==> src/rtl/sram_word_bridge.sv <==
// sram_word_bridge: splits each 32-bit MEM-stage load/store into two 16-bit SRAM controller accesses, low half first (optional SRAM_BRIDGE_LAST_READ_EN read buffer).
// Latency: 10 cycles per access (freeze high 9 cycles, released in DONE); a buffer hit answers a repeat load in 0 cycles.
// Backpressure: freeze holds the pipeline until DONE; each half waits on controller ready after its issue cycle.
module sram_word_bridge #(
    parameter logic [31:0] ADDR_BASE = 32'd1024
) (
    input  logic        Clock_50,
    input  logic        Resetn,
    input  logic        MEM_R_EN,
    input  logic        MEM_W_EN,
    input  logic [31:0] mem_address,
    input  logic [31:0] mem_write_data,
    output logic [31:0] MEM_read_data,
    output logic        freeze,
    output logic        mem_op,
    output logic [17:0] SRAM_address,
    output logic [15:0] SRAM_write_data,
    output logic        SRAM_we_n,
    input  logic        SRAM_ready,
    input  logic [15:0] SRAM_read_data
);

    typedef enum logic [1:0] {IDLE, LO, HI, DONE} state_t;

    state_t      state_q, state_d;
    logic        issued_q;
    logic [15:0] lo_q;
    logic [31:0] rd_q;
    logic [31:0] off;
    logic [16:0] widx;
    logic        req;
    logic        advance;
    logic        hit;
    logic        unused_off;

    assign off        = mem_address - ADDR_BASE;
    assign widx       = off[18:2];
    assign unused_off = ^{off[31:19], off[1:0]};
    assign req        = MEM_R_EN | MEM_W_EN;
    // ready is still high from the previous half in the issue cycle, so it only counts once issued
    assign advance    = issued_q & SRAM_ready;

`ifdef SRAM_BRIDGE_LAST_READ_EN
    logic        buf_vld_q;
    logic [16:0] buf_tag_q;
    logic [31:0] buf_dat_q;

    assign hit = (state_q == IDLE) & MEM_R_EN & ~MEM_W_EN & buf_vld_q & (buf_tag_q == widx);
    assign MEM_read_data = hit ? buf_dat_q : rd_q;

    always_ff @(posedge Clock_50) begin
        if (Resetn) begin
            buf_vld_q <= 1'b0;
            buf_tag_q <= '0;
            buf_dat_q <= '0;
        end else if (state_q == IDLE && state_d == LO && MEM_W_EN) begin
            buf_vld_q <= 1'b0;
        end else if (state_q == HI && advance && !MEM_W_EN) begin
            buf_vld_q <= 1'b1;
            buf_tag_q <= widx;
            buf_dat_q <= {SRAM_read_data, lo_q};
        end
    end
`else
    assign hit = 1'b0;
    assign MEM_read_data = rd_q;
`endif

    always_comb begin
        state_d         = state_q;
        mem_op          = 1'b0;
        SRAM_address    = '0;
        SRAM_write_data = '0;
        SRAM_we_n       = 1'b1;
        freeze          = req & (state_q != DONE) & ~hit;
        case (state_q)
            IDLE: begin
                if (req && !hit) state_d = LO;
            end
            LO: begin
                mem_op          = 1'b1;
                SRAM_address    = {widx, 1'b0};
                SRAM_we_n       = ~MEM_W_EN;
                SRAM_write_data = MEM_W_EN ? mem_write_data[15:0] : 16'h0;
                if (advance) state_d = HI;
            end
            HI: begin
                mem_op          = 1'b1;
                SRAM_address    = {widx, 1'b1};
                SRAM_we_n       = ~MEM_W_EN;
                SRAM_write_data = MEM_W_EN ? mem_write_data[31:16] : 16'h0;
                if (advance) state_d = DONE;
            end
            DONE: state_d = IDLE;
            default: state_d = IDLE;
        endcase
    end

    always_ff @(posedge Clock_50) begin
        if (Resetn) begin
            state_q  <= IDLE;
            issued_q <= 1'b0;
            lo_q     <= '0;
            rd_q     <= '0;
        end else begin
            state_q  <= state_d;
            issued_q <= (state_q == LO || state_q == HI) && !advance;
            if (state_q == LO && advance && !MEM_W_EN) lo_q <= SRAM_read_data;
            if (state_q == HI && advance && !MEM_W_EN) rd_q <= {SRAM_read_data, lo_q};
        end
    end

endmodule

==> config.mk <==
export PLATFORM = asap7
export DESIGN_NAME = sram_word_bridge
export DESIGN_NICKNAME = d
export VERILOG_FILES = /design/src/rtl/sram_word_bridge.sv
export SDC_FILE = /design/constraint.sdc
export NUM_CORES = 1
export LEC_CHECK = 0
export ABC_AREA = 1
export BUFFER_PORTS_ARGS = -buffer_cell BUFx4_ASAP7_75t_R
export CAP_MARGIN = 40
export CORE_MARGIN = 1.5
export CORE_UTILIZATION = 30
export CORNER = WC
export CTS_BUF_LIST = BUFx4_ASAP7_75t_R
export DETAILED_ROUTE_END_ITERATION = 8
export GPL_ROUTABILITY_DRIVEN = 0
export PLACE_DENSITY = 0.67
export SLEW_MARGIN = 20
export SYNTH_ARGS = -nofsm -noshare
export SYNTH_HDL_FRONTEND = slang
export SYNTH_SLANG_ARGS = --single-unit
==> constraint.sdc <==
# times in ps, capacitances in fF
create_clock -name Clock_50 -period 890 [get_ports Clock_50]
set_input_delay 178 -clock Clock_50 [delete_from_list [all_inputs] [get_ports Clock_50]]
set_output_delay 178 -clock Clock_50 [all_outputs]
set_load 1 [all_outputs]
# == After elaboration in Yosys (flattened, before gate mapping) ==
# Index checks and enable logic that the tools add are counted.
# W data, S select, Z words.
# op_classes
add_sub_neg,1
n_eq_ne,7
muxes,10
bitwise_logic,4
n_reduce_logical,11
# ops
operator,n
$pmux W18 S2,1
$mux W16,2
$pmux W16 S2,1
$sub A19 B11 Y19 const B,1
$ne A2 B2 Y1 const B,4
$pmux W2 S4,1
$mux W2,3
$logic_and A1 B1 Y1,5
$eq A2 B2 Y1 const B,2
$reduce_and A3 Y1,1
$and A1 B1 Y1,2
$eq A2 B1 Y1 const B,1
$logic_not A1 Y1,2
$logic_not A2 Y1,1
$mux W1,2
$reduce_or A2 Y1,1
$logic_or A1 B1 Y1,1
$not A1 Y1,1
$or A1 B1 Y1,1
# totals
register_bits,51
inputBits,85
out_inout_bits,69
word_cells,37

# == Depth between registers and ports, before layout ==
# Gate-level depths: netlist of the first run.
# depth
depth_word,3
ltp_mapped,6
ltp_nobuf,5

# == Worst setup path after synthesis of the first run ==
# OpenSTA, ideal clock, no wires.
# synth_timing
kind,in2out
from,input MEM_W_EN
to,output SRAM_write_data[10]
t_arrival_ps,331.9
required_time_ps,712.0
path_slack_ps,380.1
path_stages,4
n_path_buf,3
path_cell_list,BUFx3 > BUFx3 > BUFx2 > AND2x2
# synth_between
elab_chain_len,2
word_cells_on_any_way,3
classes_between,mux (3)
# synth_rtl
element,line,source
"start, declared",10,"input logic MEM_W_EN,"
"$mux W16, on equally long branches","91, 84",
$pmux W16 S2 (*),76,case (state_q)
"end, declared",17,"output logic [15:0] SRAM_write_data,"
# Mark *: on every way between the ends. The rest lies on a longest branch, timed or not.

# == Worst setup path in the final report of the first run ==
# layout_timing
from,register state_q[1]
to,output SRAM_address[16]
# layout_between
elab_chain_len,2
word_cells_on_any_way,3
classes_between,eq/ne (2); mux (1)
# layout_rtl
element,line,source
"start, declared",25,"state_t state_q, state_d;"
"start signal, assigned",106,state_q <= state_d;
$eq A2 B2 Y1 or $eq A2 B1 Y1 (tied branches),76,
$pmux W18 S2 (*),76,
"end, declared",16,"output logic [17:0] SRAM_address,"
# Marks and branches as above.

==> flow_summary.yaml, run 1 <==
yosys:
  netlist_area_um2: 49.75
  avgSynthCellArea_um2: 0.1334
  syn_nets: 458
  ys.warnings.count: 1
  yosysSeqAreaShare_pct: 29.89
  yosys_register_bits: 51
  yosysUniqueCellTypes: 22
  syn_inst: 373
worst_setup_path:
  cp_top_family: "buffers and inverters"
  reg2reg_to: "MEM_read_data[30]"
  path_class: "register to output port"
  cp.depth: 6
  critPathMaxStageDelay_ps: 123
  worst_ep_required_time_ps: 712
  ff2ff_setup_slack_ps: 391
  crit_arrival_ps: 505
  crit_path_end_kind: "output port"
  path_buf_inv: 3
  crit_chain: "INVx4 > NAND2x1 > NAND2x1 > INVx2 > AOI21x1 > BUFx4"
  worstRegToRegCells: 6
  cp_common_cell: "NAND2x1"
  crit_fanout: 15
  slowest_stage: "DFFHQNx1"
  regToRegStartpoint: "state_q[1]"
  startpoint_type: "register"
route:
  wire_per_inst_um: 1.934
  wl_m3_um: 510
  drt_first_pass_iters: 4
  avgViaCountPerCell: 6.082
  drtAntennaViolNets: 0
  wirelength_mm: 1.135
  m2_length_um: 403
  drc: 0
  drt_iter0_drc: 33
  m4_length_um: 97
  dr_total_vias: 3570
grt:
  grt_usage_pct: 5.468
  grt_first_pass_wirelength_mm: 1.773
  grt_overflow: 0
  grt_pass1_vias: 3573
  grt_max_degree: 51
place:
  numPortBuffers: 138
  placed_area_um2: 63.03
  post-place-cells: 579
  place_hpwl_um: 901.8
  pre_cts_ws_ps: 295.1
clock_network:
  cts_setup_buffers: 0
  path_clk_slew_ps: 40
  cts_tree: "built"
  cts_sinks: 51
  cts_buffers: 5
  holdBufCountCts: 0
  cts_root_buf: "BUFx4"
  cts_resized: 0
  clockBufferDepth: 2
  cts_htree_levels: 2
  clk_latency_ps: 82
final_layout:
  post-route-util_pct: 39.38
  antenna_cells: 0
  fin_area_um2: 64.22
  layout.nets: 579
  instances_no_fill: 587
  drive_gt1_share_pct: 39.15
  area_delta_synth_final_pct: 29.10
floorplan:
  die_w_um: 15.88
  fp.dieH_um: 15.88
  start_util_pct: 30.50
  die_area_um2: 252.1
  core_um2: 163.1
  rows: 47
  io-pin-count: 154
min_path:
  worstHoldPathCells: 3
  min_from: "MEM_read_data[31]"
  hold_end: "MEM_read_data[31]"
  hp-class: "register to register"
timing:
  skew_ps: 4.884
  setup_ws_ps: 206.9
  hold_violations: 0
  timing.setup.tns_ps: 0
  relSlewSlack_pct: 24.28
  min_period_over_period_pct: 76.75
  slew_violations: 0
  fin_crit_ps: 683.1
  worstMarginPinSlew_ps: 242.3
  grt_setup_unrepaired: "no"
  clock.fmax_ghz: 1.464
  setup_viol: 0
pwr:
  power.leakage_nw: 879.9
  ir_drop_uv: 542.4
  power_density_mw_per_mm2: 1648
job:
  drv_cap: 0
run_status:
  status: "finished clean"
layout make-up:
type | count | area, µm²
Timing Repair Buffer | 144 | 15.00
Sequential cell | 51 | 14.87
Fill cell | 791 | 98.87
Tap cell | 94 | 2.741
Clock buffer | 6 | 0.6124
Inverter | 59 | 2.712
Multi-Input combinational cell | 233 | 28.29
cells by family after synthesis:
kind of cell           after synthesis  share of synthesized area, %
AOI/OAI and AO/OA                  126                         29.89
buffers and inverters               89                         13.25
DFF                                 51                         29.89
and+or+nand+nor                    107                         26.96
per-stage QoR:
stage          hold WS, ps    power, W
6_report             92.44   0.0001059
3_3_place_gp         92.74  0.00008262
2_1_floorplan        95.27  0.00007102
3_5_place_dp         93.41  0.00008285
4_1_cts              93.49   0.0001064
5_1_grt              95.93   0.0001093
power breakdown:
part	switching (W)	internal, W	total (W)
clock	0.0000155	0.00000957	0.0000250
sequential	0.000000382	0.0000535	0.0000541
combinational	0.0000125	0.0000135	0.0000268
registers in the layout, indices dropped and copies added, names as in the netlist:
register,flops
MEM_read_data,32
issued_q,1
state_q,2
lo_q,16
worst reg2reg max path, stage delays in order, from the launching register on:
cell and delay, ps:
DFFHQNx1 123, INVx4 32, NAND2x1 31, NOR2x2 109, BUFx2 133, NAND3x1 30, AOI21x1 21
cells in the mapped netlist:
cell       n  area share (%)
AND2x2    28             4.9
AND3x1     1            0.18
AO22x1    16             4.2
AOI21x1   55              13
BUFx12f    7             3.7
BUFx2     11             1.6
BUFx3      6             1.1
BUFx4      2            0.41
BUFx4f     2            0.47
BUFx6f     2            0.59
DFFHQNx1  51              30
INVx1     55             4.8
INVx2      2            0.23
INVx4      2            0.35
NAND2x1   11             1.9
NAND2x2    3            0.88
NAND3x1   50              16
NOR2x1     9             1.6
NOR2x2     4             1.2
OA21x2     4            0.82
OAI21x1   51              12
OR3x1      1            0.18
routing by layer:
layer / part of all wire [%] / vias to the layer above / global-route usage, %
M7: 0 / - / 0
M6: 0 / 0 / 0
M5: 11 / 0 / 2.779
M4: 8.5 / 98 / 2.398
M3: 45 / 186 / 10.67
M2: 36 / 1823 / 10.97
M1: - / 1463 / -
worst max path at each step:
stage / from / endpoint / slack [ps]
after floorplan: MEM_W_EN / SRAM_write_data[10] / 380
after global routing: state_q[1] / SRAM_address[13] / 181
after CTS: state_q[1] / SRAM_address[13] / 200
after detailed placement: mem_address[10] / SRAM_address[17] / 295
after global placement: mem_address[10] / SRAM_address[17] / 295
final: state_q[1] / SRAM_address[16] / 207
cell usage in the layout (no fill, tap or decap):
cell        n
OA21x2      4
INVx4       2
BUFx16f     1
BUFx2       3
AND3x1      1
INVx1      55
BUFx12f     1
NAND2x1    11
BUFx4     144
INVx2       1
NAND3x1    50
OAI21x1    51
NOR2x1      9
AO22x1     16
OR3x1       1
AOI21x1    55
AND2x2     28
NAND2x2     3
NOR2x2      4
INVx3       1
DFFHQNx1   51
BUFx5       1
(Power assumes the default switching activity.)
==> run 2, diff against run 1 <==
clock period = 640 ps   (was 890 ps; I/O delays follow)
==> flow_summary.yaml, run 2 (same netlist as run 1, synthesis figures left out) <==
timing:
  timing.setup.tns_ps: 0
  worstMarginPinSlew_ps: 205.3
  min_period_over_period_pct: 91.72
  grt_setup_unrepaired: "no"
  hold_violations: 0
  relSlewSlack_pct: 35.86
  clock.fmax_ghz: 1.703
  slew_violations: 0
  setup_ws_ps: 52.97
  skew_ps: 5.417
  setup_viol: 0
  fin_crit_ps: 587.0
worst_setup_path:
  cp_common_cell: "NAND2x1"
  cp_top_family: "buffers and inverters"
  crit_chain: "INVx4 > NAND2x1 > NAND2x1 > BUFx2 > AND2x2 > BUFx4"
  critPathMaxStageDelay_ps: 123
  crit_fanout: 13
  slowest_stage: "DFFHQNx1"
  crit_path_end_kind: "output port"
  path_buf_inv: 3
  crit_arrival_ps: 459
  worst_ep_required_time_ps: 512
  path_class: "register to output port"
  startpoint_type: "register"
clock_network:
  cts_setup_buffers: 0
  cts_sinks: 51
  holdBufCountCts: 0
  cts_htree_levels: 2
  cts_tree: "built"
  clk_latency_ps: 85
  clockBufferDepth: 2
  path_clk_slew_ps: 43
  cts_resized: 0
  cts_buffers: 5
  cts_root_buf: "BUFx4"
final_layout:
  layout.nets: 579
  final_cell_mix: "BUFx4 (144), INVx1 (55), AOI21x1 (55), DFFHQNx1 (51), OAI21x1 (51)"
  mostFrequentLayoutCell: "BUFx4"
  drive_gt1_share_pct: 39.39
  area_delta_synth_final_pct: 28.78
  largest_reg_flops: 32
  instances_no_fill: 589
  antenna_cells: 0
grt:
  grt_overflow: 0
  grt_max_degree: 49
  grt_usage_pct: 5.736
  grt_pass1_vias: 3600
  grt_first_pass_wirelength_mm: 1.832
pwr:
  p_comb_share_pct: 24.5
  switching_share_pct: 28.00
  power.leakage_nw: 877.8
  pwr-share-clk_pct: 25.3
  power_density_mw_per_mm2: 2331
  p_sw_w: 0.00004180
  ir_drop_uv: 810.0
  p_seq_share_pct: 50.3
  internal_power_w: 0.0001066
floorplan:
  rows: 47
  die_area_um2: 252.1
  start_util_pct: 30.50
  core_um2: 163.1
  fp.dieH_um: 15.88
  io-pin-count: 154
  die_w_um: 15.88
route:
  wire_per_inst_um: 1.988
  avgViaCountPerCell: 6.197
  wl_m3_um: 522
  drt_first_pass_iters: 4
  m2_length_um: 429
  drc: 0
  dr_total_vias: 3650
  drt_iter0_drc: 77
  drtAntennaViolNets: 0
  wirelength_mm: 1.171
  m4_length_um: 92
run_status:
  status: "finished clean"
place:
  post-place-cells: 581
  place_hpwl_um: 904.7
  numPortBuffers: 138
  pre_cts_ws_ps: 144.7
min_path:
  hp-class: "primary input to register"
job:
  drv_cap: 0
[run 2: cell count changes in the layout (fill, tap and decap cells not counted)]
cell | before | now
BUFx12f | 1 | 0
BUFx16f | 1 | 0
BUFx2 | 3 | 2
BUFx3 | 0 | 1
BUFx6f | 0 | 2
INVx2 | 1 | 3
[run 2: worst min-delay path, delay by kind of cell]
| family | cells | cell delay (ps) |
|---|---|---|
| compound gates | 1 | 15 |
| buf+inv | 1 | 36 |
| simple gates | 1 | 23 |
[run 2: through the flow]
step	power [W]	hold WS [ps]	instance area, µm²	utilization (%)
after floorplan	0.00009852	95.27	49.75	-
after global placement	0.0001150	92.84	63.34	38.83
after detailed placement	0.0001153	92.91	63.34	38.83
after CTS	0.0001507	89.70	64.06	39.28
after global routing	0.0001544	87.46	64.06	39.28
final	0.0001493	91.45	64.06	39.28
[run 2: power by group through the flow]
stage                      Clock, W  Sequential (W)  Combinational [W]
after global placement            0       0.0000783          0.0000366
after CTS                 0.0000386       0.0000751          0.0000371
after detailed placement          0       0.0000783          0.0000370
after global routing      0.0000409       0.0000751          0.0000385
after floorplan                   0       0.0000783          0.0000202
final                     0.0000377       0.0000751          0.0000365
[run 2: cell type report]
type,count,area [µm²]
Fill cell,841,99.03
Multi-Input combinational cell,233,28.29
Clock inverter,2,0.1166
Tap cell,94,2.741
Sequential cell,51,14.87
Timing Repair Buffer,144,14.73
Clock buffer,6,0.6124
Inverter,59,2.712
[run 2: final timing paths]
path | from | cells past startpoint | slack (ps) | end
setup / recovery | state_q[1] | 6 | 53 | SRAM_address[8]
setup reg to reg | state_q[1] | 6 | 205 | MEM_read_data[25]
hold reg to reg | MEM_read_data[14] | 3 | 92 | MEM_read_data[14]
hold / removal | SRAM_read_data[6] | 3 | 91 | MEM_read_data[22]
[run 2: layer usage]
| layer | track usage, % | up-vias | share of wire (%) |
|---|---|---|---|
| M1 | - | 1465 | - |
| M2 | 11.86 | 1888 | 37 |
| M3 | 11.07 | 192 | 45 |
| M4 | 2.225 | 105 | 7.9 |
| M5 | 2.975 | 0 | 11 |
| M6 | 0 | 0 | 0 |
| M7 | 0 | - | 0 |
==> run 3, diff against run 2 <==
REMOVE_ABC_BUFFERS = 1   (was unset)
==> flow_summary.yaml, run 3 (same netlist as run 1, synthesis figures left out) <==
job:
  drv_cap: 0
clock_network:
  cts_resized: 0
  cts_htree_levels: 2
  cts_buffers: 5
  holdBufCountCts: 0
  cts_root_buf: "BUFx4"
  path_clk_slew_ps: 42
  clockBufferDepth: 2
  cts_setup_buffers: 0
  cts_sinks: 51
  clk_latency_ps: 83
  cts_tree: "built"
final_layout:
  post-route-util_pct: 39.66
  fillers: 770
  antenna_cells: 0
  largest_reg_flops: 32
  drive_gt1_share_pct: 39.52
  instances_no_fill: 590
  area_delta_synth_final_pct: 30.01
  mostFrequentLayoutCell: "BUFx4"
  layout.nets: 580
  final_cell_mix: "BUFx4 (145), INVx1 (55), AOI21x1 (55), DFFHQNx1 (51), OAI21x1 (51)"
timing:
  timing.setup.tns_ps: 0
  skew_ps: 5.324
  fin_crit_ps: 600.8
  worstMarginPinSlew_ps: 222.8
  relSlewSlack_pct: 30.39
  clock.fmax_ghz: 1.665
  hold_violations: 0
  min_period_over_period_pct: 93.87
  grt_setup_unrepaired: "no"
  slew_violations: 0
  setup_viol: 0
worst_setup_path:
  path_class: "register to output port"
  ff2ff_setup_slack_ps: 196
  critPathMaxStageDelay_ps: 123
  crit_path_end_kind: "output port"
  cp_common_cell: "NAND2x1"
  worst_ep_required_time_ps: 512
  crit_chain: "INVx4 > NAND2x1 > NAND2x1 > BUFx2 > AND2x2 > BUFx4"
  crit_arrival_ps: 473
  slowest_stage: "DFFHQNx1"
  startpoint_type: "register"
  crit_fanout: 9
pwr:
  power_density_mw_per_mm2: 2336
  ir_drop_uv: 830.1
  p_total_w: 0.0001511
  power.leakage_nw: 892.8
floorplan:
  fp.dieH_um: 15.88
  rows: 47
  io-pin-count: 154
  start_util_pct: 30.50
  die_w_um: 15.88
  die_area_um2: 252.1
  core_um2: 163.1
route:
  drt_iter0_drc: 54
  drtAntennaViolNets: 0
  drt_first_pass_iters: 2
  dr_total_vias: 3597
  drc: 0
  wirelength_mm: 1.134
  wire_per_inst_um: 1.922
  avgViaCountPerCell: 6.097
run_status:
  status: "finished clean"
place:
  numPortBuffers: 138
  place_hpwl_um: 874.5
  post-place-cells: 580
min_path:
  hp-class: "primary input to register"
grt:
  grt_overflow: 0
  grt_usage_pct: 5.637
  grt_pass1_vias: 3760
  grt_max_degree: 49
  grt_first_pass_wirelength_mm: 1.845
## run 3: cell count changes in the layout (fill, tap and decap cells not counted), sizes merged
cell  delta
INV      -1
BUF      +2
## run 3: worst max-delay path, delay by kind of cell (launching register included)
family | cells | cell delay [ps]
AND/OR/NAND/NOR | 3 | 134
buffers and inverters | 3 | 130
flip-flops | 1 | 123
## run 3: power breakdown
part / switching (W) / total [W] / leakage, nW / internal, W
registers: 0.000000527 / 0.0000751 / 128 / 0.0000744
clock network: 0.0000229 / 0.0000386 / 12.3 / 0.0000158
logic: 0.0000176 / 0.0000373 / 752 / 0.0000190
total: 0.0000410 / 0.000151 / 893 / 0.000109
## run 3: metrics by stage
| step | worst slack (ps) | cell area [µm²] | hold slack (ps) |
|---|---|---|---|
| finish | 39.24 | 64.68 | 92.12 |
| global route | 15.40 | 64.68 | 87.36 |
| CTS | 32.21 | 64.04 | 89.91 |
| detailed placement | 134.6 | 63.26 | 93.35 |
| global placement | 141.8 | 63.26 | 92.28 |
| floorplan | 169.9 | 45.85 | 94.06 |
## run 3: area by class of cell
| class | instances | area (µm²) | area share [%] |
|---|---|---|---|
| Clock inverter | 1 | 0.05832 | 0.09017 |
| Tap cell | 94 | 2.741 | 4.238 |
| Clock buffer | 7 | 0.7144 | 1.105 |
| Timing Repair Buffer | 145 | 15.28 | 23.62 |
| Sequential cell | 51 | 14.87 | 22.99 |
| Multi-Input combinational cell | 233 | 28.29 | 43.73 |
| Inverter | 59 | 2.726 | 4.216 |
## run 3: final timing paths
check        depth (start not counted)                 to                from
min reg2reg                          3  MEM_read_data[10]   MEM_read_data[10]
max reg2reg                          6   MEM_read_data[3]          state_q[0]
max                                  6    SRAM_address[2]          state_q[1]
min                                  3           lo_q[10]  SRAM_read_data[10]
## run 3: layer usage
| metal | share of wire, % | global-route usage (%) | routed length (µm) | up-vias |
|---|---|---|---|---|
| M7 | 0 | 0 | 0 | - |
| M6 | 0 | 0 | 0 | 0 |
| M5 | 10 | 2.681 | 118 | 0 |
| M4 | 11 | 2.872 | 122 | 96 |
| M3 | 45 | 10.97 | 509 | 213 |
| M2 | 34 | 11.14 | 384 | 1821 |
| M1 | - | - | - | 1467 |
